Note: the PDK is modified. The flow below ran on ASAP7 with modified .lib files, in which the cells' delays, pin capacitances and power were randomly rescaled. The results are therefore not those of the original ASAP7. The other PDK files (.lef, .gds, wire RC) are unchanged.

`config.mk`:
```
export PLATFORM = asap7
export DESIGN_NAME = alu_regbank
export DESIGN_NICKNAME = d
export VERILOG_FILES = /design/src/rtl/alu_pkg.sv /design/src/rtl/alu_regbank_rdport.sv /design/src/rtl/alu_regbank.sv
export SDC_FILE = /design/constraint.sdc
export NUM_CORES = 1
export LEC_CHECK = 0
export ABC_AREA = 1
export ABC_CLOCK_PERIOD_IN_PS = 450
export BUFFER_PORTS_ARGS = -buffer_cell BUFx2_ASAP7_75t_R
export CAP_MARGIN = 20
export CORE_UTILIZATION = 60
export CORNER = WC
export CTS_BUF_LIST = BUFx16f_ASAP7_75t_R
export DETAILED_ROUTE_END_ITERATION = 10
export HOLD_SLACK_MARGIN = 10.0
export PLACE_DENSITY_LB_ADDON = 0.12
export SLEW_MARGIN = 15
export SYNTH_ARGS = -nofsm -noshare
export SYNTH_HDL_FRONTEND = slang
export SYNTH_SLANG_ARGS = --single-unit
export WC_NLDM_LIB_FILES = /design/modified/asap7sc7p5t_AO_RVT_SS_nldm_211120.lib /design/modified/asap7sc7p5t_INVBUF_RVT_SS_nldm_220122.lib /design/modified/asap7sc7p5t_OA_RVT_SS_nldm_211120.lib /design/modified/asap7sc7p5t_SIMPLE_RVT_SS_nldm_211120.lib /design/modified/asap7sc7p5t_SEQ_RVT_SS_nldm_220123.lib
```
`constraint.sdc`:
```
# times in ps, capacitances in fF
create_clock -name clk -period 450 [get_ports clk]
set_clock_uncertainty 10 [all_clocks]
set_input_delay 112.5 -clock clk [delete_from_list [all_inputs] [get_ports clk]]
set_output_delay 112.5 -clock clk [all_outputs]
set_load 5 [all_outputs]
```
`src/rtl/alu_pkg.sv`:
```
// Shared constants for the ALU operand register bank: pairing modes, FSM states
// and the address-width helper.
package alu_pkg;

  localparam logic [1:0] MODE_BB = 2'b00;
  localparam logic [1:0] MODE_BA = 2'b01;
  localparam logic [1:0] MODE_AB = 2'b10;
  localparam logic [1:0] MODE_AA = 2'b11;

  localparam logic [0:0] ST_IDLE  = 1'b0;
  localparam logic [0:0] ST_CLEAR = 1'b1;

  // Index width for a bank of 'depth' entries, never narrower than one bit.
  function automatic int addrWidth(input int depth);
    int w;
    w = 0;
    while ((1 << w) < depth) w++;
    return (w < 1) ? 1 : w;
  endfunction

endpackage

```
`src/rtl/alu_regbank_rdport.sv`:
```
// One combinational read port of the operand bank.
// Out-of-range indices read as zero; an in-flight write can be forwarded to the read.
module alu_regbank_rdport #(
  parameter int DATA_W = 4,
  parameter int DEPTH  = 4,
  parameter int BYPASS = 1,
  parameter int ADDR_W = 2
) (
  input  logic [DATA_W*DEPTH-1:0] memFlat_i,
  input  logic [ADDR_W-1:0]       rdAddr_i,
  input  logic                    wrEn_i,
  input  logic [ADDR_W-1:0]       wrAddr_i,
  input  logic [DATA_W-1:0]       wrData_i,
  output logic [DATA_W-1:0]       rdData_o
);

  // Only a matching in-range index selects data, so a bad index falls through to zero.
  always_comb begin
    rdData_o = '0;
    for (int i = 0; i < DEPTH; i++) begin
      if (rdAddr_i == ADDR_W'(i)) begin
        if ((BYPASS != 0) && wrEn_i && (wrAddr_i == rdAddr_i)) begin
          rdData_o = wrData_i;
        end else begin
          rdData_o = memFlat_i[i*DATA_W +: DATA_W];
        end
      end
    end
  end

endmodule

```
`src/rtl/alu_regbank.sv`:
```
// Operand register bank for the ALU: one write port, two registered read ports
// packed into one operand word, plus a sequenced clear-all.
module alu_regbank
  import alu_pkg::*;
#(
  parameter int DATA_W = 4,
  parameter int DEPTH  = 4,
  parameter int BYPASS = 1,
  localparam int ADDR_W = addrWidth(DEPTH)
) (
  input  logic                clk,
  input  logic                rst_n,
  input  logic                wr_en,
  input  logic [ADDR_W-1:0]   wr_addr,
  input  logic [DATA_W-1:0]   wr_data,
  input  logic                rd_en,
  input  logic [ADDR_W-1:0]   rd_addr_a,
  input  logic [ADDR_W-1:0]   rd_addr_b,
  input  logic [1:0]          mode,
  input  logic                clr_req,
  output logic [2*DATA_W-1:0] data_out,
  output logic                rd_valid,
  output logic                busy,
  output logic                addr_err
);

  localparam logic [ADDR_W:0]   DEPTH_L = (ADDR_W+1)'(DEPTH);
  localparam logic [ADDR_W-1:0] LAST_IDX = ADDR_W'(DEPTH - 1);

  logic [DATA_W*DEPTH-1:0] mem_q, mem_d;
  logic [0:0]              state_q, state_d;
  logic [ADDR_W-1:0]       cnt_q, cnt_d;
  logic [2*DATA_W-1:0]     dataOut_q, dataOut_d;
  logic                    rdValid_q, rdValid_d;
  logic                    addrErr_q, addrErr_d;

  logic              idle;
  logic              wrOk, rdAOk, rdBOk;
  logic [DATA_W-1:0] opA, opB;

  assign idle  = (state_q == ST_IDLE);
  assign wrOk  = ({1'b0, wr_addr}   < DEPTH_L);
  assign rdAOk = ({1'b0, rd_addr_a} < DEPTH_L);
  assign rdBOk = ({1'b0, rd_addr_b} < DEPTH_L);

  alu_regbank_rdport #(
    .DATA_W (DATA_W),
    .DEPTH  (DEPTH),
    .BYPASS (BYPASS),
    .ADDR_W (ADDR_W)
  ) u_rdport_a (
    .memFlat_i (mem_q),
    .rdAddr_i  (rd_addr_a),
    .wrEn_i    (idle & wr_en),
    .wrAddr_i  (wr_addr),
    .wrData_i  (wr_data),
    .rdData_o  (opA)
  );

  alu_regbank_rdport #(
    .DATA_W (DATA_W),
    .DEPTH  (DEPTH),
    .BYPASS (BYPASS),
    .ADDR_W (ADDR_W)
  ) u_rdport_b (
    .memFlat_i (mem_q),
    .rdAddr_i  (rd_addr_b),
    .wrEn_i    (idle & wr_en),
    .wrAddr_i  (wr_addr),
    .wrData_i  (wr_data),
    .rdData_o  (opB)
  );

  // In CLEAR every host request is ignored; the counter walks the bank once.
  always_comb begin
    mem_d     = mem_q;
    state_d   = state_q;
    cnt_d     = cnt_q;
    dataOut_d = dataOut_q;
    rdValid_d = 1'b0;
    addrErr_d = 1'b0;
    if (idle) begin
      if (wr_en && wrOk) begin
        for (int i = 0; i < DEPTH; i++) begin
          if (wr_addr == ADDR_W'(i)) mem_d[i*DATA_W +: DATA_W] = wr_data;
        end
      end
      if (rd_en) begin
        rdValid_d = 1'b1;
        case (mode)
          MODE_BB: dataOut_d = {opB, opB};
          MODE_BA: dataOut_d = {opB, opA};
          MODE_AB: dataOut_d = {opA, opB};
          default: dataOut_d = {opA, opA};
        endcase
      end
      addrErr_d = (wr_en && !wrOk) || (rd_en && (!rdAOk || !rdBOk));
      if (clr_req) begin
        state_d = ST_CLEAR;
        cnt_d   = '0;
      end
    end else begin
      for (int i = 0; i < DEPTH; i++) begin
        if (cnt_q == ADDR_W'(i)) mem_d[i*DATA_W +: DATA_W] = '0;
      end
      if (cnt_q == LAST_IDX) begin
        state_d = ST_IDLE;
        cnt_d   = '0;
      end else begin
        cnt_d = cnt_q + 1'b1;
      end
    end
  end

  always_ff @(posedge clk or negedge rst_n) begin
    if (!rst_n) begin
      mem_q     <= '0;
      state_q   <= ST_IDLE;
      cnt_q     <= '0;
      dataOut_q <= '0;
      rdValid_q <= 1'b0;
      addrErr_q <= 1'b0;
    end else begin
      mem_q     <= mem_d;
      state_q   <= state_d;
      cnt_q     <= cnt_d;
      dataOut_q <= dataOut_d;
      rdValid_q <= rdValid_d;
      addrErr_q <= addrErr_d;
    end
  end

  assign data_out = dataOut_q;
  assign rd_valid = rdValid_q;
  assign addr_err = addrErr_q;
  assign busy     = (state_q == ST_CLEAR);

endmodule
```
`asap7_excerpts/config.mk`:
```
# From asap7/config.mk (excerpt)
# A value set with ?= is a default, which the design's own settings replace.
export DONT_USE_CELLS          = *x1p*_ASAP7* *xp*_ASAP7*
export DONT_USE_CELLS          += SDF* ICG*
export PLACE_DENSITY ?= 0.60
export MIN_ROUTING_LAYER       ?= M2
export MIN_CLK_ROUTING_LAYER   ?= M4
export MAX_ROUTING_LAYER       ?= M7
```
`asap7_excerpts/tech.lef`:
```
# From asap7/lef/asap7_tech_1x_201209.lef (excerpt)
LAYER M2
  TYPE ROUTING ;
  DIRECTION HORIZONTAL ;
  WIDTH 0.018 ;
  PITCH 0.045 0.036 ;
END M2
LAYER M3
  TYPE ROUTING ;
  DIRECTION VERTICAL ;
  PITCH 0.036 ;
  WIDTH 0.018 ;
END M3
LAYER M4
  TYPE ROUTING ;
  DIRECTION HORIZONTAL ;
  PITCH 0.048 ;
  WIDTH 0.024 ;
END M4
LAYER M5
  TYPE ROUTING ;
  DIRECTION VERTICAL ;
  PITCH 0.048 ;
  WIDTH 0.024 ;
END M5
LAYER M6
  TYPE ROUTING ;
  DIRECTION HORIZONTAL ;
  PITCH 0.064 ;
  WIDTH 0.032 ;
END M6
LAYER M7
  TYPE ROUTING ;
  DIRECTION VERTICAL ;
  PITCH 0.064 ;
  WIDTH 0.032 ;
  TYPE ROUTING ;
  DIRECTION VERTICAL ;
END M7
# From asap7/lef/asap7sc7p5t_28_R_1x_220121a.lef (excerpt)
SITE asap7sc7p5t
  CLASS CORE ;
  SIZE 0.054 BY 0.270 ;
END asap7sc7p5t
```
`asap7_excerpts/setRC.tcl`:
```
# From asap7/setRC.tcl (excerpt)
# Resistance in kohm and capacitance in fF, per um of wire. Final timing uses extracted values instead.
set_layer_rc -layer M2 -resistance 4.62311E-02 -capacitance 1.84542E-01
set_layer_rc -layer M3 -resistance 3.63251E-02 -capacitance 1.53955E-01
set_layer_rc -layer M4 -resistance 2.03083E-02 -capacitance 1.89434E-01
set_layer_rc -layer M5 -resistance 1.93005E-02 -capacitance 1.71593E-01
set_layer_rc -layer M6 -resistance 1.18619E-02 -capacitance 1.76146E-01
set_layer_rc -layer M7 -resistance 1.25311E-02 -capacitance 1.47030E-01
set_wire_rc -signal -resistance 3.23151E-02 -capacitance 1.73323E-01
set_wire_rc -clock -resistance 5.13971E-02 -capacitance 1.44549E-01
```
`asap7_excerpts/modified/cells.lib`:
```
/* modified .lib (not the original values) */
/* An excerpt, not the whole library; the values are the modified ones that the flow read. Cells:
   for some kinds of gate, the type with the most total area after synthesis of the first run. Some
   cells of the worst setup path after layout of the first run are included. Delay tables are given
   for some arcs of that path, cut to the rows and columns near its slews and loads. Where several
   tables fit an arc's edges, the slowest sets its delay; tables that set no delay on this path are
   left out. Further tables are examples, with their first few index points only. All files have the
   units and conditions of the first. Everything else is left out. */
/* /design/modified/asap7sc7p5t_AO_RVT_SS_nldm_211120.lib (modified) */
library (asap7sc7p5t_AO_RVT_SS_nldm_211120) {
  delay_model : table_lookup;
  capacitive_load_unit (1,ff);
  leakage_power_unit : "1pW";
  time_unit : "1ps";
  voltage_unit : "1V";
  nom_voltage : 0.63;
  lu_table_template (delay_template_7x7_x1) {
    variable_1 : input_net_transition;
    variable_2 : total_output_net_capacitance;
  }
  power_lut_template (power_template_7x7_x1) {
    variable_1 : input_transition_time;
    variable_2 : total_output_net_capacitance;
  }
  cell (AO21x1_ASAP7_75t_R) {
    area : 0.08748;
    leakage_power () {
      value : 3398.56;
    }
    pin (Y) {
      direction : output;
      function : "(A1 * A2) + (B)";
      timing () {
        related_pin : "B";
        timing_sense : positive_unate;
        timing_type : combinational;
        when : "(!A1 * A2)";
        cell_rise (delay_template_7x7_x1) {
          index_1 ("10, 20, 40");
          index_2 ("2.88, 5.76, 11.52");
          values ( \
            "47.6632, 72.3013, 121.317", \
            "52.3875, 77.0159, 126.062", \
            "60.0402, 84.7421, 133.814" \
          );
        }
        cell_fall (delay_template_7x7_x1) {
          index_1 ("80, 160");
          index_2 ("0.72, 1.44");
          values ( \
            "61.7123, 68.3244", \
            "74.7076, 81.6655" \
          );
        }
      }
      internal_power () {
        related_pin : "B";
        when : "(!A1 * !A2)";
        rise_power (power_template_7x7_x1) {
          index_1 ("5, 10, 20");
          index_2 ("0.72, 1.44, 2.88");
          values ( \
            "0.078439, 0.0810122, 0.0829787", \
            "0.0761669, 0.0788396, 0.080992", \
            "0.0719894, 0.0743542, 0.077032" \
          );
        }
      }
    }
    pin (A1) {
      direction : input;
      capacitance : 0.39617;
    }
    pin (A2) {
      direction : input;
      capacitance : 0.406754;
    }
    pin (B) {
      direction : input;
      capacitance : 0.407439;
    }
  }
}
/* /design/modified/asap7sc7p5t_INVBUF_RVT_SS_nldm_220122.lib (modified) */
library (asap7sc7p5t_INVBUF_RVT_SS_nldm_211120) {
  lu_table_template (delay_template_7x7_x1) {
    variable_1 : input_net_transition;
    variable_2 : total_output_net_capacitance;
  }
  cell (BUFx6f_ASAP7_75t_R) {
    area : 0.1458;
    leakage_power () {
      value : 10183.9;
    }
    pin (Y) {
      direction : output;
      function : "A";
      timing () {
        related_pin : "A";
        timing_sense : positive_unate;
        timing_type : combinational;
        cell_rise (delay_template_7x7_x1) {
          index_1 ("40, 80, 160");
          index_2 ("2.88, 5.76");
          values ( \
            "49.6725, 55.3456", \
            "63.7841, 69.7528", \
            "83.6787, 90.1336" \
          );
        }
      }
    }
    pin (A) {
      direction : input;
      capacitance : 0.783468;
    }
  }
  cell (INVx1_ASAP7_75t_R) {
    area : 0.04374;
    leakage_power () {
      value : 1032.45;
    }
    pin (Y) {
      direction : output;
      function : "!A";
      timing () {
        related_pin : "A";
        timing_sense : negative_unate;
        timing_type : combinational;
        cell_rise (delay_template_7x7_x1) {
          index_1 ("10, 20, 40");
          index_2 ("1.44, 2.88");
          values ( \
            "17.5749, 27.4895", \
            "21.4308, 31.3677", \
            "28.704, 39.4892" \
          );
        }
      }
    }
    pin (A) {
      direction : input;
      capacitance : 0.491951;
    }
  }
}
/* /design/modified/asap7sc7p5t_OA_RVT_SS_nldm_211120.lib (modified) */
library (asap7sc7p5t_OA_RVT_SS_nldm_211120) {
  lu_table_template (delay_template_7x7_x1) {
    variable_1 : input_net_transition;
    variable_2 : total_output_net_capacitance;
  }
  power_lut_template (power_template_7x7_x1) {
    variable_1 : input_transition_time;
    variable_2 : total_output_net_capacitance;
  }
  cell (OA21x2_ASAP7_75t_R) {
    area : 0.10206;
    pin (Y) {
      direction : output;
      function : "(A1 * B) + (A2 * B)";
      timing () {
        related_pin : "A2";
        timing_sense : positive_unate;
        timing_type : combinational;
        cell_rise (delay_template_7x7_x1) {
          index_1 ("20, 40");
          index_2 ("1.44, 2.88, 5.76");
          values ( \
            "29.2607, 34.1447, 42.7321", \
            "34.6327, 39.4955, 48.0553" \
          );
        }
      }
    }
    pin (A1) {
      direction : input;
      capacitance : 0.436054;
    }
    pin (A2) {
      direction : input;
      capacitance : 0.461485;
    }
    pin (B) {
      direction : input;
      capacitance : 0.451867;
    }
  }
  cell (OAI21x1_ASAP7_75t_R) {
    area : 0.11664;
    leakage_power () {
      value : 1947.39;
    }
    pin (Y) {
      direction : output;
      function : "(!A1 * !A2) + (!B)";
      internal_power () {
        related_pin : "B";
        when : "(!A1 * A2)";
        rise_power (power_template_7x7_x1) {
          index_1 ("5, 10");
          index_2 ("0.72, 1.44");
          values ( \
            "0.234282, 0.237213", \
            "0.230117, 0.233042" \
          );
        }
      }
    }
    pin (A1) {
      direction : input;
      capacitance : 0.874004;
    }
    pin (A2) {
      direction : input;
      capacitance : 0.743212;
    }
    pin (B) {
      direction : input;
      capacitance : 0.992426;
    }
  }
}
/* /design/modified/asap7sc7p5t_SIMPLE_RVT_SS_nldm_211120.lib (modified) */
library (asap7sc7p5t_SIMPLE_RVT_SS_nldm_211120) {
  lu_table_template (delay_template_7x7_x1) {
    variable_1 : input_net_transition;
    variable_2 : total_output_net_capacitance;
  }
  cell (AND2x2_ASAP7_75t_R) {
    area : 0.08748;
    leakage_power () {
      value : 3184.43;
    }
    pin (Y) {
      direction : output;
      function : "(A * B)";
      timing () {
        related_pin : "A";
        timing_sense : positive_unate;
        timing_type : combinational;
        cell_rise (delay_template_7x7_x1) {
          index_1 ("5, 10");
          index_2 ("1.44, 2.88");
          values ( \
            "28.8982, 34.6926", \
            "30.3545, 36.146" \
          );
        }
      }
    }
    pin (A) {
      direction : input;
      capacitance : 0.357997;
    }
    pin (B) {
      direction : input;
      capacitance : 0.39231;
    }
  }
  cell (NAND2x1_ASAP7_75t_R) {
    area : 0.08748;
    leakage_power () {
      value : 1050.5;
    }
    pin (Y) {
      direction : output;
      function : "(!A) + (!B)";
      timing () {
        related_pin : "A";
        timing_sense : negative_unate;
        timing_type : combinational;
        cell_rise (delay_template_7x7_x1) {
          index_1 ("5, 10");
          index_2 ("0.72, 1.44");
          values ( \
            "20.0779, 26.4444", \
            "22.2834, 28.7045" \
          );
        }
      }
    }
    pin (A) {
      direction : input;
      capacitance : 0.841658;
    }
    pin (B) {
      direction : input;
      capacitance : 0.841244;
    }
  }
  cell (NOR2x1_ASAP7_75t_R) {
    area : 0.08748;
    leakage_power () {
      value : 2853.84;
    }
    pin (Y) {
      direction : output;
      function : "(!A * !B)";
      timing () {
        related_pin : "A";
        timing_sense : negative_unate;
        timing_type : combinational;
        cell_rise (delay_template_7x7_x1) {
          index_1 ("5, 10, 20");
          index_2 ("0.72, 1.44, 2.88");
          values ( \
            "20.7776, 27.7063, 41.4123", \
            "23.2094, 30.1895, 43.9519", \
            "27.4193, 34.4515, 48.2976" \
          );
        }
      }
    }
    pin (A) {
      direction : input;
      capacitance : 0.996617;
    }
    pin (B) {
      direction : input;
      capacitance : 1.01299;
    }
  }
  cell (OR3x1_ASAP7_75t_R) {
    area : 0.08748;
    leakage_power () {
      value : 1213.76;
    }
    pin (Y) {
      direction : output;
      function : "(A) + (B) + (C)";
      timing () {
        related_pin : "A";
        timing_sense : positive_unate;
        timing_type : combinational;
        cell_rise (delay_template_7x7_x1) {
          index_1 ("5, 10");
          index_2 ("0.72, 1.44, 2.88");
          values ( \
            "27.9137, 34.9852, 48.5357", \
            "30.4442, 37.5505, 51.1648" \
          );
        }
      }
    }
    pin (A) {
      direction : input;
      capacitance : 0.494261;
    }
    pin (B) {
      direction : input;
      capacitance : 0.459813;
    }
    pin (C) {
      direction : input;
      capacitance : 0.460282;
    }
  }
  cell (TIEHIx1_ASAP7_75t_R) {
    area : 0.04374;
    leakage_power () {
      value : 1.38808;
    }
    pin (H) {
      direction : output;
      function : "1";
    }
  }
  cell (XNOR2x1_ASAP7_75t_R) {
    area : 0.17496;
    leakage_power () {
      value : 4088.06;
    }
    pin (Y) {
      direction : output;
      function : "(A * B) + (!A * !B)";
      timing () {
        related_pin : "A";
        timing_sense : positive_unate;
        timing_type : combinational;
        when : "B";
        cell_rise (delay_template_7x7_x1) {
          index_1 ("5, 10, 20");
          index_2 ("0.72, 1.44");
          values ( \
            "24.129, 27.0363", \
            "25.3555, 28.1954", \
            "28.2905, 31.0256" \
          );
        }
      }
    }
    pin (A) {
      direction : input;
      capacitance : 1.14234;
    }
    pin (B) {
      direction : input;
      capacitance : 1.14957;
    }
  }
}
/* /design/modified/asap7sc7p5t_SEQ_RVT_SS_nldm_220123.lib (modified) */
library (asap7sc7p5t_SEQ_RVT_SS_nldm_220123) {
  lu_table_template (delay_template_7x7) {
    variable_1 : input_net_transition;
    variable_2 : total_output_net_capacitance;
  }
  power_lut_template (passive_power_template_7x1) {
    variable_1 : input_transition_time;
  }
  cell (DFFASRHQNx1_ASAP7_75t_R) {
    area : 0.37908;
    leakage_power () {
      value : 8569.39;
    }
    pin (QN) {
      direction : output;
      function : "IQN";
      timing () {
        related_pin : "CLK";
        timing_sense : non_unate;
        timing_type : rising_edge;
        cell_fall (delay_template_7x7) {
          index_1 ("10, 20, 40");
          index_2 ("1.44, 2.88, 5.76");
          values ( \
            "94.2981, 108.922, 130.075", \
            "98.0866, 112.716, 133.877", \
            "105.198, 119.837, 140.984" \
          );
        }
      }
    }
    pin (CLK) {
      direction : input;
      capacitance : 0.351525;
      internal_power () {
        when : "(!D * !RESETN * !SETN * !QN)";
        rise_power (passive_power_template_7x1) {
          index_1 ("5, 10, 20");
          values ( \
            "0.216513, 0.21491, 0.21237" \
          );
        }
      }
    }
    pin (D) {
      direction : input;
      capacitance : 0.427527;
    }
    pin (RESETN) {
      direction : input;
      capacitance : 0.57026;
    }
    pin (SETN) {
      direction : input;
      capacitance : 0.831392;
    }
    ff (IQN,IQNN) {
      clear : "!SETN";
      clocked_on : "CLK";
      next_state : "!D";
      preset : "!RESETN";
    }
  }
}
```
# results with the modified .lib
# Yosys cells after proc, flatten, opt, wreduce, memory -nomap -nowiden

Cells that the tools add are included.
Widths: inputs -> output; s select.

Multiply operators: 0
Reduce and logical (&&, ||, !) cells: 18
Mux-type cells: 35
Magnitude comparators: 0
Div/mod/pow operators: 0
Shift-type cells: 0
Eq/ne operators: 20
Add/subtract/negate cells: 1
Bitwise operators: 2

Operators by type and width:

| kind                | count |
|---|---|
| $mux 4              | 24 |
| $mux 16             | 2 |
| $pmux 8 s3          | 1 |
| $eq 2x2->1 const B  | 9 |
| $reduce_and 3->1    | 4 |
| $reduce_bool 2->1   | 6 |
| $eq 2x1->1 const B  | 5 |
| $logic_not 2->1     | 5 |
| $ne 2x1->1 const B  | 4 |
| $mux 2              | 3 |
| $mux 1              | 5 |
| $eq 2x2->1          | 2 |
| $add 2x1->2 const B | 1 |
| $logic_and 1x1->1   | 2 |
| $reduce_and 2->1    | 1 |
| $and 1x1->1         | 1 |
| $not 1->1           | 1 |

Memory bits (writable): 0
Bits in latches: 0
Memories kept: 0
Word-level logic and storage cells: 84
Register bits: 28
ROM bits: 0
Output and inout port bits: 11

# Logic depth before layout (Yosys ltp)

Gate-level depths: netlist of the first run.

Depth in word-level cells: 9
Gate-level depth with buffers: 10
Depth with buffers taken out: 9

# Hierarchy

A second synthesis of the first run with hierarchy kept.

Cells, all modules: 293
Area total of the unflattened synthesis: 37.646 um2

Modules (own cells, without submodules):

| module             | area an instance (um2) | sequential area each (um2) | cells each | times used |
|---|---|---|---|---|
| alu_regbank        | 23.940                 | 10.614                     | 181        | 1 |
| alu_regbank_rdport | 6.853                  | 0.000                      | 56         | 2 |

# Least setup slack after synthesis of the first run

Ideal clock, no wire load.

Kind: input to register
From: input port wr_addr[1]
To: register mem_q[12]
Stages on the path: 7
Arrival time: 367.8 ps
Slack: 37.9 ps
Buffers on the path: 2
Setup time: 34.3 ps
Data required time: 405.7 ps
Path through: BUFx6f -> INVx2 -> OR3x1 -> AO21x1 -> BUFx6f -> NAND2x1 -> OA21x2

Word-level cells in the longest chain between the ends: 3

Ends and longest elaborated chain:

| item                        | RTL line           | source |
|---|---|---|
| start: declaration          | alu_regbank.sv:14  | `input logic [ADDR_W-1:0] wr_addr,` |
| $eq 2x2->1                  | alu_regbank.sv:85  | `if (wr_addr == ADDR_W'(i)) mem_d[i*DATA_W +: DATA_W] = wr_data;` |
| $reduce_bool 2->1 (no line) | n/a                |  |
| $reduce_and 3->1 (no line)  | n/a                |  |
| end signal: assignment      | alu_regbank.sv:124 | `mem_q <= mem_d;` |
| end: declaration            | alu_regbank.sv:30  | `logic [DATA_W*DEPTH-1:0] mem_q, mem_d;` |

No other way between the ends.
A chain may end at the register's enable or synchronous reset.

# Worst setup path after layout of the first run

From: register state_q, in the netlist busy
To: register mem_q[13]

Word-level cells in the longest chain between the ends: 2
Elaborated cells between the ends (all ways): 5

Ends and longest elaborated chain:

| item                                                             | RTL line           | source |
|---|---|---|
| start: declaration                                               | alu_regbank.sv:31  | `logic [0:0] state_q, state_d;` |
| start signal: assignment                                         | alu_regbank.sv:125 | `state_q <= state_d;` |
| $ne 2x1->1 (no line) / $reduce_bool 2->1 (equally long branches) | n/a                |  |
| $reduce_and 3->1 (no line)                                       | n/a                |  |

Several ways; a longest one is shown, not always the timed one.

# Use of the excerpt's cells after synthesis of the first run

Instances and area:

| cell type        | count | area (um2) |
|---|---|---|
| DFFASRHQNx1      | 28    | 10.614 |
| OAI21x1          | 61    | 7.115 |
| AO21x1           | 24    | 2.100 |
| INVx1            | 47    | 2.056 |
| AND2x2           | 19    | 1.662 |
| BUFx6f           | 10    | 1.458 |
| NAND2x1          | 13    | 1.137 |
| OA21x2           | 8     | 0.816 |
| XNOR2x1          | 4     | 0.700 |
| NOR2x1           | 4     | 0.350 |
| OR3x1            | 3     | 0.262 |
| TIEHIx1          | 1     | 0.044 |
| other types (18) | 75    | 8.486 |
| all cells        | 297   | 36.800 |

# Slew, load and delay along the final worst setup path of the first run

Loads are pin plus wire capacitance. Wire resistance can move a delay away from a plain table lookup.

Kind: register to register
Launch clock arrival: 79.7 ps

Arcs:

| cell type   | pins    | transitions | wire delay to the input (ps) | input slew (ps) | output load (fF) | cell delay (ps) | output arrival (ps) |
|---|---|---|---|---|---|---|---|
| DFFASRHQNx1 | CLK->QN | rise->fall  | 0.0                          | 26.2            | 5.73             | 135.5           | 215.2 |
| AO21x1      | B->Y    | fall->fall  | 0.6                          | 91.1            | 0.58             | 62.2            | 278.0 |
| INVx1       | A->Y    | fall->rise  | 0.0                          | 21.0            | 1.63             | 23.1            | 301.1 |
| AO21x1      | B->Y    | rise->rise  | 0.1                          | 31.1            | 5.62             | 79.9            | 381.1 |
| BUFx6f      | A->Y    | rise->rise  | 0.6                          | 117.8           | 1.05             | 69.3            | 451.0 |
| OA21x2      | A2->Y   | rise->rise  | 0.1                          | 21.3            | 0.61             | 26.8            | 477.8 |

Arrival time: 477.9 ps
Data required time: 489.7 ps
Slack: 11.8 ps

# results with the modified .lib
==> out/qor.txt, run 1 <==
Setup TNS - 0 ps
Most instantiated library cell after synthesis - OAI21x1
M4 routed WL - 54 um
Via density per instance - 6.278
WL per Instance - 1.604 um
Max Slew Vio Count - 0
WS Path Type - reg -> reg
M3 WL - 338 um
YS warnings - 1
Status - completed
Critical path capture point type - flip-flop
Placer Congestion - 0.5695
Final WL - 635 um
Drt first pass iters - 5
DIE AREA - 96.65 um^2
Final clock period utilization by the worst path - 97.37%
Post-synth top flop - DFFASRHQNx1
Top cells by count, synth - 61 x OAI21x1, 47 x INVx1, 28 x DFFASRHQNx1
Synth cell types - 30
Hold path cells - 1
H-tree depth - 1
Starting density of the core - 62.60%
CP Data Arrival Time - 478 ps
Max Root-Sink Buffers - 2
Min cycle time layout - 438.2 ps
Largest net degree at the start of global routing - 29
Compound-Gate Fraction of Synth Area - 35.02%
Peak VDD IR - 2446 uV
Fin worst setup slack - 11.82 ps
Mapped cell area - 36.80 um^2
Row count - 28
Diodes inserted - 0
Reg2Reg Depth - 5
Clock latency at the later pin of the worst-skew pair - 80 ps
Final nets - 358
Vias in the first global route - 2252
Area grow syn2layout - 12.88%
Share of cells above drive strength 1 - 32.65%
Simple-gate share of the synthesized area - 16.64%
RSZ-0062 raised after global routing - false
Worst hold path class - reg -> reg
Die width - 9.831 um
Syn Inst Count - 297
Clock Sinks - 28
Antenna-violating nets left - 0
Core ar. - 58.79 um^2
Clk root buf - BUFx16f
Worst path required time - 490 ps
Area share of the largest cell type after synthesis - 28.84%
P per Cell Area - 9070 nW/um^2
Post-synthesis sequential area ratio - 28.84%
Post-CTS Resized - 0
MaxCap Viol Count - 0
Io pins - 28
Hpwl dp - 539.3 um
CTS tree - built
P_leak - 642.8 nW
Synth top area cells - DFFASRHQNx1 29%, OAI21x1 19%, AO21x1 5.7%
Grt ovf - 0
Port Buffer Count - 26
FILL cells - 308
Wl on M2 - 227 um
Hold_buf cts - 0
Gr usage total - 8.425%
Dominant cell type by area after synthesis - DFFASRHQNx1
DRT iter0 DRCs - 30
Highest clock rate - 2282 MHz
Slew Limit Headroom - 23.52%
Largest family of logic cells by synthesized area - compound AO/OA/AOI/OAI gates
Post-synthesis xor/xnor area fraction - 3.645%
Post-layout util - 70.66%
Post-CTS Setup Bufs - 0
Reg clk slew, reported paths - 26 ps
Final Hold Viols - 0
Crit start category - flip-flop
Final setup vio count - 0
Pre-CTS setup slack - -12.29 ps
Adder-Cell Fraction of Synth Area - 0%
Pwr Total - 0.3767 mW
Flops & latches, synth - 28
Via Count - 2486
Total CTS buffers - 3
Residual DRC - 0
First-pass GRT wire length - 1065 um
Die Ht - 9.831 um
Least-Margin Pin Slew - 244.7 ps
FFs w/ async S/R, synth - 100.0%
Top layer used by detailed routing - M5
Crit-path max FO - 8
Avg Cell Area, Syn - 0.1239 um^2
## placed cells by master (no fill, tap or decap), types with 3 or more instances in the layout
cell         count
BUFx2           25
BUFx16f          3
XOR2x2           4
OA21x2           8
AND2x2          19
AND3x1           7
BUFx6f          11
XNOR2x1          4
OA211x2          4
DFFASRHQNx1     28
AND4x1           4
INVx2           14
OA31x2           8
NAND2x1         13
OR3x1            3
AND2x4           5
INVx1           47
NOR2x1           4
TIEHIx1         28
AO21x1          24
OAI21x1         61
## layout make-up
type / instances / area (um^2) / area share (%)
Multi-Input combinational cell: 178 / 20.35 / 49.00
Sequential cell: 28 / 10.61 / 25.55
Timing Repair Buffer: 37 / 3.514 / 8.459
Inverter: 64 / 3.120 / 7.511
Tap cell: 56 / 1.633 / 3.931
Tie cell: 29 / 1.268 / 3.054
Clock buffer: 3 / 0.9623 / 2.317
Clock inverter: 1 / 0.07290 / 0.1755
## registers in the layout, summed over array words and instances, names as in the netlist
register	flops
mem_q	16
data_out	8
rd_valid	1
cnt_q	2
busy	1
## metal layers
| layer | GRT usage [%] | up-vias |
|---|---|---|
| M6 | 0 | 0 |
| M3 | 18.00 | 134 |
| M4 | 1.748 | 20 |
| M5 | 2.038 | 0 |
| M2 | 18.95 | 1338 |
| M1 | - | 994 |
| M7 | 0 | - |
## cells by family (layout without fill, tap and decap cells)
kind of cell,Yosys count,after routing
compound gates,110,110
xor+xnor,8,8
buf+inv,89,105
flops,28,28
other cells,2,29
simple gates,60,60
## path summary, 6_finish.rpt
check	startpoint	end	slack [ps]
worst max-delay path	busy	mem_q[13]	12
worst max register to register	busy	mem_q[13]	12
min in group asynchronous	rst_n	cnt_q[1]	81
max in group asynchronous	rst_n	data_out[6]	301
worst min-delay path	mem_q[8]	mem_q[8]	75
worst min register to register	mem_q[8]	mem_q[8]	75
## report_power, final
part	internal, mW	leakage, nW	switching, mW
registers	0.0964	136	0.0155
clock network	0.0301	39.7	0.0177
logic	0.101	467	0.116
## critical path, stage by stage, from the launching register on
cell	delay, ps
DFFASRHQNx1	136
AO21x1	62
INVx1	23
AO21x1	80
BUFx6f	69
OA21x2	27
## metrics by stage
| step | area [um^2] | hold WS (ps) | instances |
|---|---|---|---|
| global placement | 40.49 | 75.33 | 392 |
| floorplan | 37.98 | 67.64 | 324 |
| finish | 41.54 | 75.25 | 396 |
| global route | 41.54 | 77.99 | 396 |
| CTS | 41.52 | 75.98 | 396 |
| detailed placement | 40.49 | 76.30 | 392 |
Power figures use the tool's default switching activity.
==> run 2, diff against run 1 <==
--- a/config.mk
+++ b/config.mk
@@ -9,6 +9,7 @@
 export ABC_CLOCK_PERIOD_IN_PS = 450
 export BUFFER_PORTS_ARGS = -buffer_cell BUFx2_ASAP7_75t_R
 export CAP_MARGIN = 20
+export CORE_MARGIN = 1.2
 export CORE_UTILIZATION = 60
 export CORNER = WC
 export CTS_BUF_LIST = BUFx16f_ASAP7_75t_R
# results with the modified .lib
==> out/qor.txt, run 2 (synthesis results as in run 1) <==
Status - completed
Core ar. - 58.79 um^2
Reg2Reg Capture Point - mem_q[13]
Final nets - 358
Vias in the first global route - 2324
Gate power share - 57.1%
CP max-delay cell - DFFASRHQNx1
First-pass GRT wire length - 1087 um
Residual DRC - 0
RSZ-0062 raised after global routing - false
Highest clock rate - 2285 MHz
Delay-heaviest family, CP - compound AO/OA/AOI/OAI gates
Commonest non-fill, non-tap cell in the layout - OAI21x1
Row count - 28
Area grow syn2layout - 12.76%
RR Startpoint - busy
Final WL - 649 um
Post-CTS Setup Bufs - 0
Max Root-Sink Buffers - 2
FILL cells - 325
Clock latency at the later pin of the worst-skew pair - 80 ps
Reg clk slew, reported paths - 28 ps
Final Hold Viols - 0
Post-layout util - 70.59%
Slew Limit Headroom - 56.54%
Min cycle time layout - 437.7 ps
Final clock period utilization by the worst path - 97.27%
Critical path buffers and inverters - 2
Io pins - 28
Worst hold path class - in -> async
Max Slew Vio Count - 0
WHS - 25.64 ps
Starting density of the core - 62.60%
Drt first pass iters - 4
Total CTS buffers - 3
Die Ht - 10.23 um
CTS tree - built
DRT iter0 DRCs - 42
Sequential Power Share - 30.2%
Worst path required time - 490 ps
Internal Power - 0.2213 mW
Via density per instance - 6.275
Cell mode on critical path - AO21x1
Antenna-violating nets left - 0
Critical path capture point type - flip-flop
Clock Sinks - 28
CP peak stage delay - 113 ps
P per Cell Area - 8901 nW/um^2
Crit-path max FO - 8
Sw power - 0.1474 mW
Final instance area - 41.49 um^2
Crit start category - flip-flop
Gr usage total - 8.187%
WS Path Type - reg -> reg
Pre-CTS setup slack - -16.73 ps
Die width - 10.23 um
Hold_buf cts - 0
Post-CTS Resized - 0
Reg-to-reg setup timing slack - 12 ps
Reg2Reg Depth - 6
Clk pwr share - 12.6%
Critical-path cell list - BUFx6f > AO21x1 > INVx1 > AO21x1 > NAND2x1 > OA21x2
Hpwl dp - 551.7 um
Placer Congestion - 0.5822
Final setup vio count - 0
P_leak - 644.1 nW
Peak VDD IR - 2449 uV
MaxCap Viol Count - 0
Fin worst setup slack - 12.30 ps
Diodes inserted - 0
CP Data Arrival Time - 478 ps
Least-Margin Pin Slew - 139.1 ps
Placed inst area - 40.20 um^2
Largest net degree at the start of global routing - 29
Setup TNS - 0 ps
Fraction of power spent switching nets - 39.92%
Port Buffer Count - 26
H-tree depth - 1
DIE AREA - 104.7 um^2
Largest register FFs - 16
Grt ovf - 0
WL per Instance - 1.639 um
Most frequent cells in the layout - 61 x OAI21x1, 48 x INVx1, 28 x DFFASRHQNx1, 28 x TIEHIx1, 26 x BUFx2
Most flops, register - mem_q
Via Count - 2485
Clk root buf - BUFx16f
Share of cells above drive strength 1 - 32.35%
==> run 2: stage by stage <==
step,power [mW],instances
2_1_floorplan,0.3017,324
3_3_place_gp,0.3209,390
3_5_place_dp,0.3237,390
4_1_cts,0.3705,394
5_1_grt,0.3865,396
6_report,0.3693,396
==> run 2: power by group through the flow <==
| stage | Clock [mW] | Combinational [mW] | Sequential, mW |
|---|---|---|---|
| after floorplan | 0 | 0.191 | 0.110 |
| after global placement | 0 | 0.208 | 0.112 |
| after detailed placement | 0 | 0.211 | 0.113 |
| after CTS | 0.0474 | 0.211 | 0.112 |
| after global routing | 0.0493 | 0.224 | 0.113 |
| final | 0.0467 | 0.211 | 0.112 |
==> run 2: cell type report <==
class,instances,area [um^2],area share (%)
multi-input combinational,178,20.35,49.05
sequential,28,10.61,25.58
timing repair buffer,37,3.499,8.433
inverter,64,3.120,7.519
tap,56,1.633,3.935
tie,29,1.268,3.057
clock buffer,3,0.9623,2.319
clock inverter,1,0.04374,0.1054
==> run 2: worst reg2reg max path: stages, from the launching register on <==
cell and delay (ps):
DFFASRHQNx1 113, BUFx6f 64, AO21x1 36, INVx1 20, AO21x1 88, NAND2x1 44
OA21x2 33
==> run 2: routing by layer <==
layer / track usage (%) / vias to the layer above / wire length [um]
M7: 0 / - / 0
M6: 0 / 0 / 0
M5: 1.737 / 0 / 14
M4: 1.791 / 16 / 52
M3: 18.00 / 106 / 346
M2: 17.79 / 1367 / 234
M1: - / 996 / -
==> run 2: worst max-delay path by stage <==
stage                     from   endpoint  slack [ps]  cells after the start
global route              busy  mem_q[14]         0.6                      6
global placement    wr_addr[1]  mem_q[14]         -15                      6
detailed placement  wr_addr[1]  mem_q[12]         -17                      6
floorplan           wr_addr[1]  mem_q[12]          38                      7
finish                    busy  mem_q[13]          12                      6
CTS                       busy  mem_q[13]          18                      6
==> run 3, diff against run 2 <==
--- a/config.mk
+++ b/config.mk
@@ -9,6 +9,7 @@
 export ABC_CLOCK_PERIOD_IN_PS = 450
 export BUFFER_PORTS_ARGS = -buffer_cell BUFx2_ASAP7_75t_R
 export CAP_MARGIN = 20
+export CORE_ASPECT_RATIO = 0.5
 export CORE_MARGIN = 1.2
 export CORE_UTILIZATION = 60
 export CORNER = WC
@@ -19,5 +20,8 @@
 export SLEW_MARGIN = 15
 export SYNTH_ARGS = -nofsm -noshare
 export SYNTH_HDL_FRONTEND = slang
+export SYNTH_HIERARCHICAL = 1
+export SYNTH_MINIMUM_KEEP_SIZE = 0
 export SYNTH_SLANG_ARGS = --single-unit
+export TNS_END_PERCENT = 50
 export WC_NLDM_LIB_FILES = /design/modified/asap7sc7p5t_AO_RVT_SS_nldm_211120.lib /design/modified/asap7sc7p5t_INVBUF_RVT_SS_nldm_220122.lib /design/modified/asap7sc7p5t_OA_RVT_SS_nldm_211120.lib /design/modified/asap7sc7p5t_SIMPLE_RVT_SS_nldm_211120.lib /design/modified/asap7sc7p5t_SEQ_RVT_SS_nldm_220123.lib
# results with the modified .lib
==> out/qor.txt, run 3 <==
Syn Inst Count - 293
Vias in the first global route - 2408
Final Hold Viols - 0
Min cycle time layout - 440.8 ps
Drt first pass iters - 4
Final WL - 674 um
Residual DRC - 0
Slew Limit Headroom - 56.49%
Critical path capture point type - output pin
Clock Sinks - 28
Most frequent cells in the layout - 77 x OAI21x1, 58 x INVx1, 31 x AND2x2
P_leak - 703.5 nW
Io pins - 28
FFs w/ async S/R, synth - 100.0%
Most instantiated library cell after synthesis - OAI21x1
Top cells by count, synth - 77 x OAI21x1, 59 x INVx1, 31 x AND2x2
Highest clock rate - 2269 MHz
Die Ht - 8.001 um
MaxCap Viol Count - 0
Worst hold path class - in -> async
DIE AREA - 108.8 um^2
Final nets - 372
Final clock period utilization by the worst path - 97.95%
Starting density of the core - 62.67%
Total CTS buffers - 3
Share of cells above drive strength 1 - 33.33%
Final setup vio count - 0
Largest register FFs - 16
H-tree depth - 1
Avg Cell Area, Syn - 0.1285 um^2
Area grow syn2layout - 16.34%
Die width - 13.60 um
Clk root buf - BUFx16f
Largest net degree at the start of global routing - 29
Crit-path max FO - 10
Hold_buf cts - 0
Crit start category - flip-flop
DRT iter0 DRCs - 36
First-pass GRT wire length - 1095 um
Clock latency at the later pin of the worst-skew pair - 79 ps
Max Root-Sink Buffers - 2
Flops & latches, synth - 28
Via Count - 2601
Critical path buffers and inverters - 3
Peak VDD IR - 4864 uV
CP max-delay cell - DFFASRHQNx1
Gr usage total - 7.696%
CP Data Arrival Time - 318 ps
Status - completed
Via density per instance - 6.602
Delay-heaviest family, CP - buffers and inverters
Hpwl dp - 576.1 um
Most flops, register - mem_q
Post-layout util - 72.91%
Grt ovf - 0
Core ar. - 60.07 um^2
Mapped cell area - 37.65 um^2
Synth top area cells - DFFASRHQNx1 28%, OAI21x1 24%, OA31x2 9.3%
Worst path required time - 328 ps
P per Cell Area - 8074 nW/um^2
Synth cell types - 22
Post-synth top flop - DFFASRHQNx1
Critical-path cell list - BUFx6f > INVx4 > BUFx12f
Max Slew Vio Count - 0
Reg clk slew, reported paths - 24 ps
Pwr Total - 0.3536 mW
Placer Congestion - 0.6414
Row count - 20
WL per Instance - 1.711 um
Antenna-violating nets left - 0
Dominant cell type by area after synthesis - DFFASRHQNx1
Commonest non-fill, non-tap cell in the layout - OAI21x1
Area share of the largest cell type after synthesis - 28.20%
YS warnings - 34
Diodes inserted - 0
Post-synthesis sequential area ratio - 28.20%
CTS tree - built
WS Path Type - reg -> out
Port Buffer Count - 26
Least-Margin Pin Slew - 139.2 ps
CP peak stage delay - 102 ps
## run 3: final timing paths
kind	from	to	slack, ps	cells after the start
max	busy	busy	9	3
min	rst_n	data_out[6]	26	1
max reg2reg	busy	data_out[3]	49	8
min reg2reg	mem_q[3]	mem_q[3]	67	1
max in group asynchronous	rst_n	cnt_q[0]	252	3
min in group clk	clr_req	busy	62	3
## run 3: worst register-to-register path, delay by kind of cell (launching register included)
family | cells | stage delay, ps
simple gates | 4 | 174
flops | 1 | 96
compound gates | 3 | 77
buf+inv | 1 | 16
## run 3: per-layer routing
layer  vias to the layer above  GRT usage, %  routed length (um)
M1                        1033             -                   -
M2                        1415         17.95                 256
M3                         137         15.79                 332
M4                          16         2.209                  69
M5                           0         1.481                  15
M6                           0             0                   0
M7                           -             0                   0
## run 3: metrics by stage
stage | std cells | setup TNS [ps] | instance area [um^2] | setup slack, ps | hold slack (ps)
3_5_place_dp | 387 | -105.6 | 42.14 | -26.35 | 68.36
4_1_cts | 392 | 0 | 43.36 | 0.6631 | 60.75
6_report | 394 | 0 | 43.80 | 9.240 | 26.16
2_1_floorplan | 320 | -28.19 | 38.94 | -7.092 | 64.87
3_3_place_gp | 387 | -77.42 | 42.14 | -19.86 | 67.23
5_1_grt | 394 | -0.2054 | 43.80 | -0.2054 | 26.56
## run 3: cell type report
| cell class | instances | area [um^2] |
|---|---|---|
| multi-input combinational | 191 | 22.69 |
| fill | 319 | 16.27 |
| sequential | 28 | 10.61 |
| timing repair buffer | 40 | 4.126 |
| inverter | 62 | 2.901 |
| tie | 29 | 1.268 |
| tap | 40 | 1.166 |
| clock buffer | 3 | 0.9623 |
| clock inverter | 1 | 0.07290 |
## run 3: power by group
part	internal [mW]	switching [mW]
clock network	0.0301	0.0172
registers	0.0880	0.0141
logic	0.0837	0.120
## run 3: cells by family after synthesis
group | after synthesis | share of synthesized area, %
AO/OA/AOI/OAI | 106 | 36.17
AND/OR/NAND/NOR | 77 | 20.53
buffers and inverters | 72 | 11.31
flip-flops | 28 | 28.20
XOR/XNOR | 8 | 3.563
other | 2 | 0.2324
## run 3: timing repair
item,in CTS,in global routing
setup buffers,1,0
pin swaps,0,0
setup endpoints to repair,1,1
gates resized for setup,2,2
hold endpoints to repair,0,0
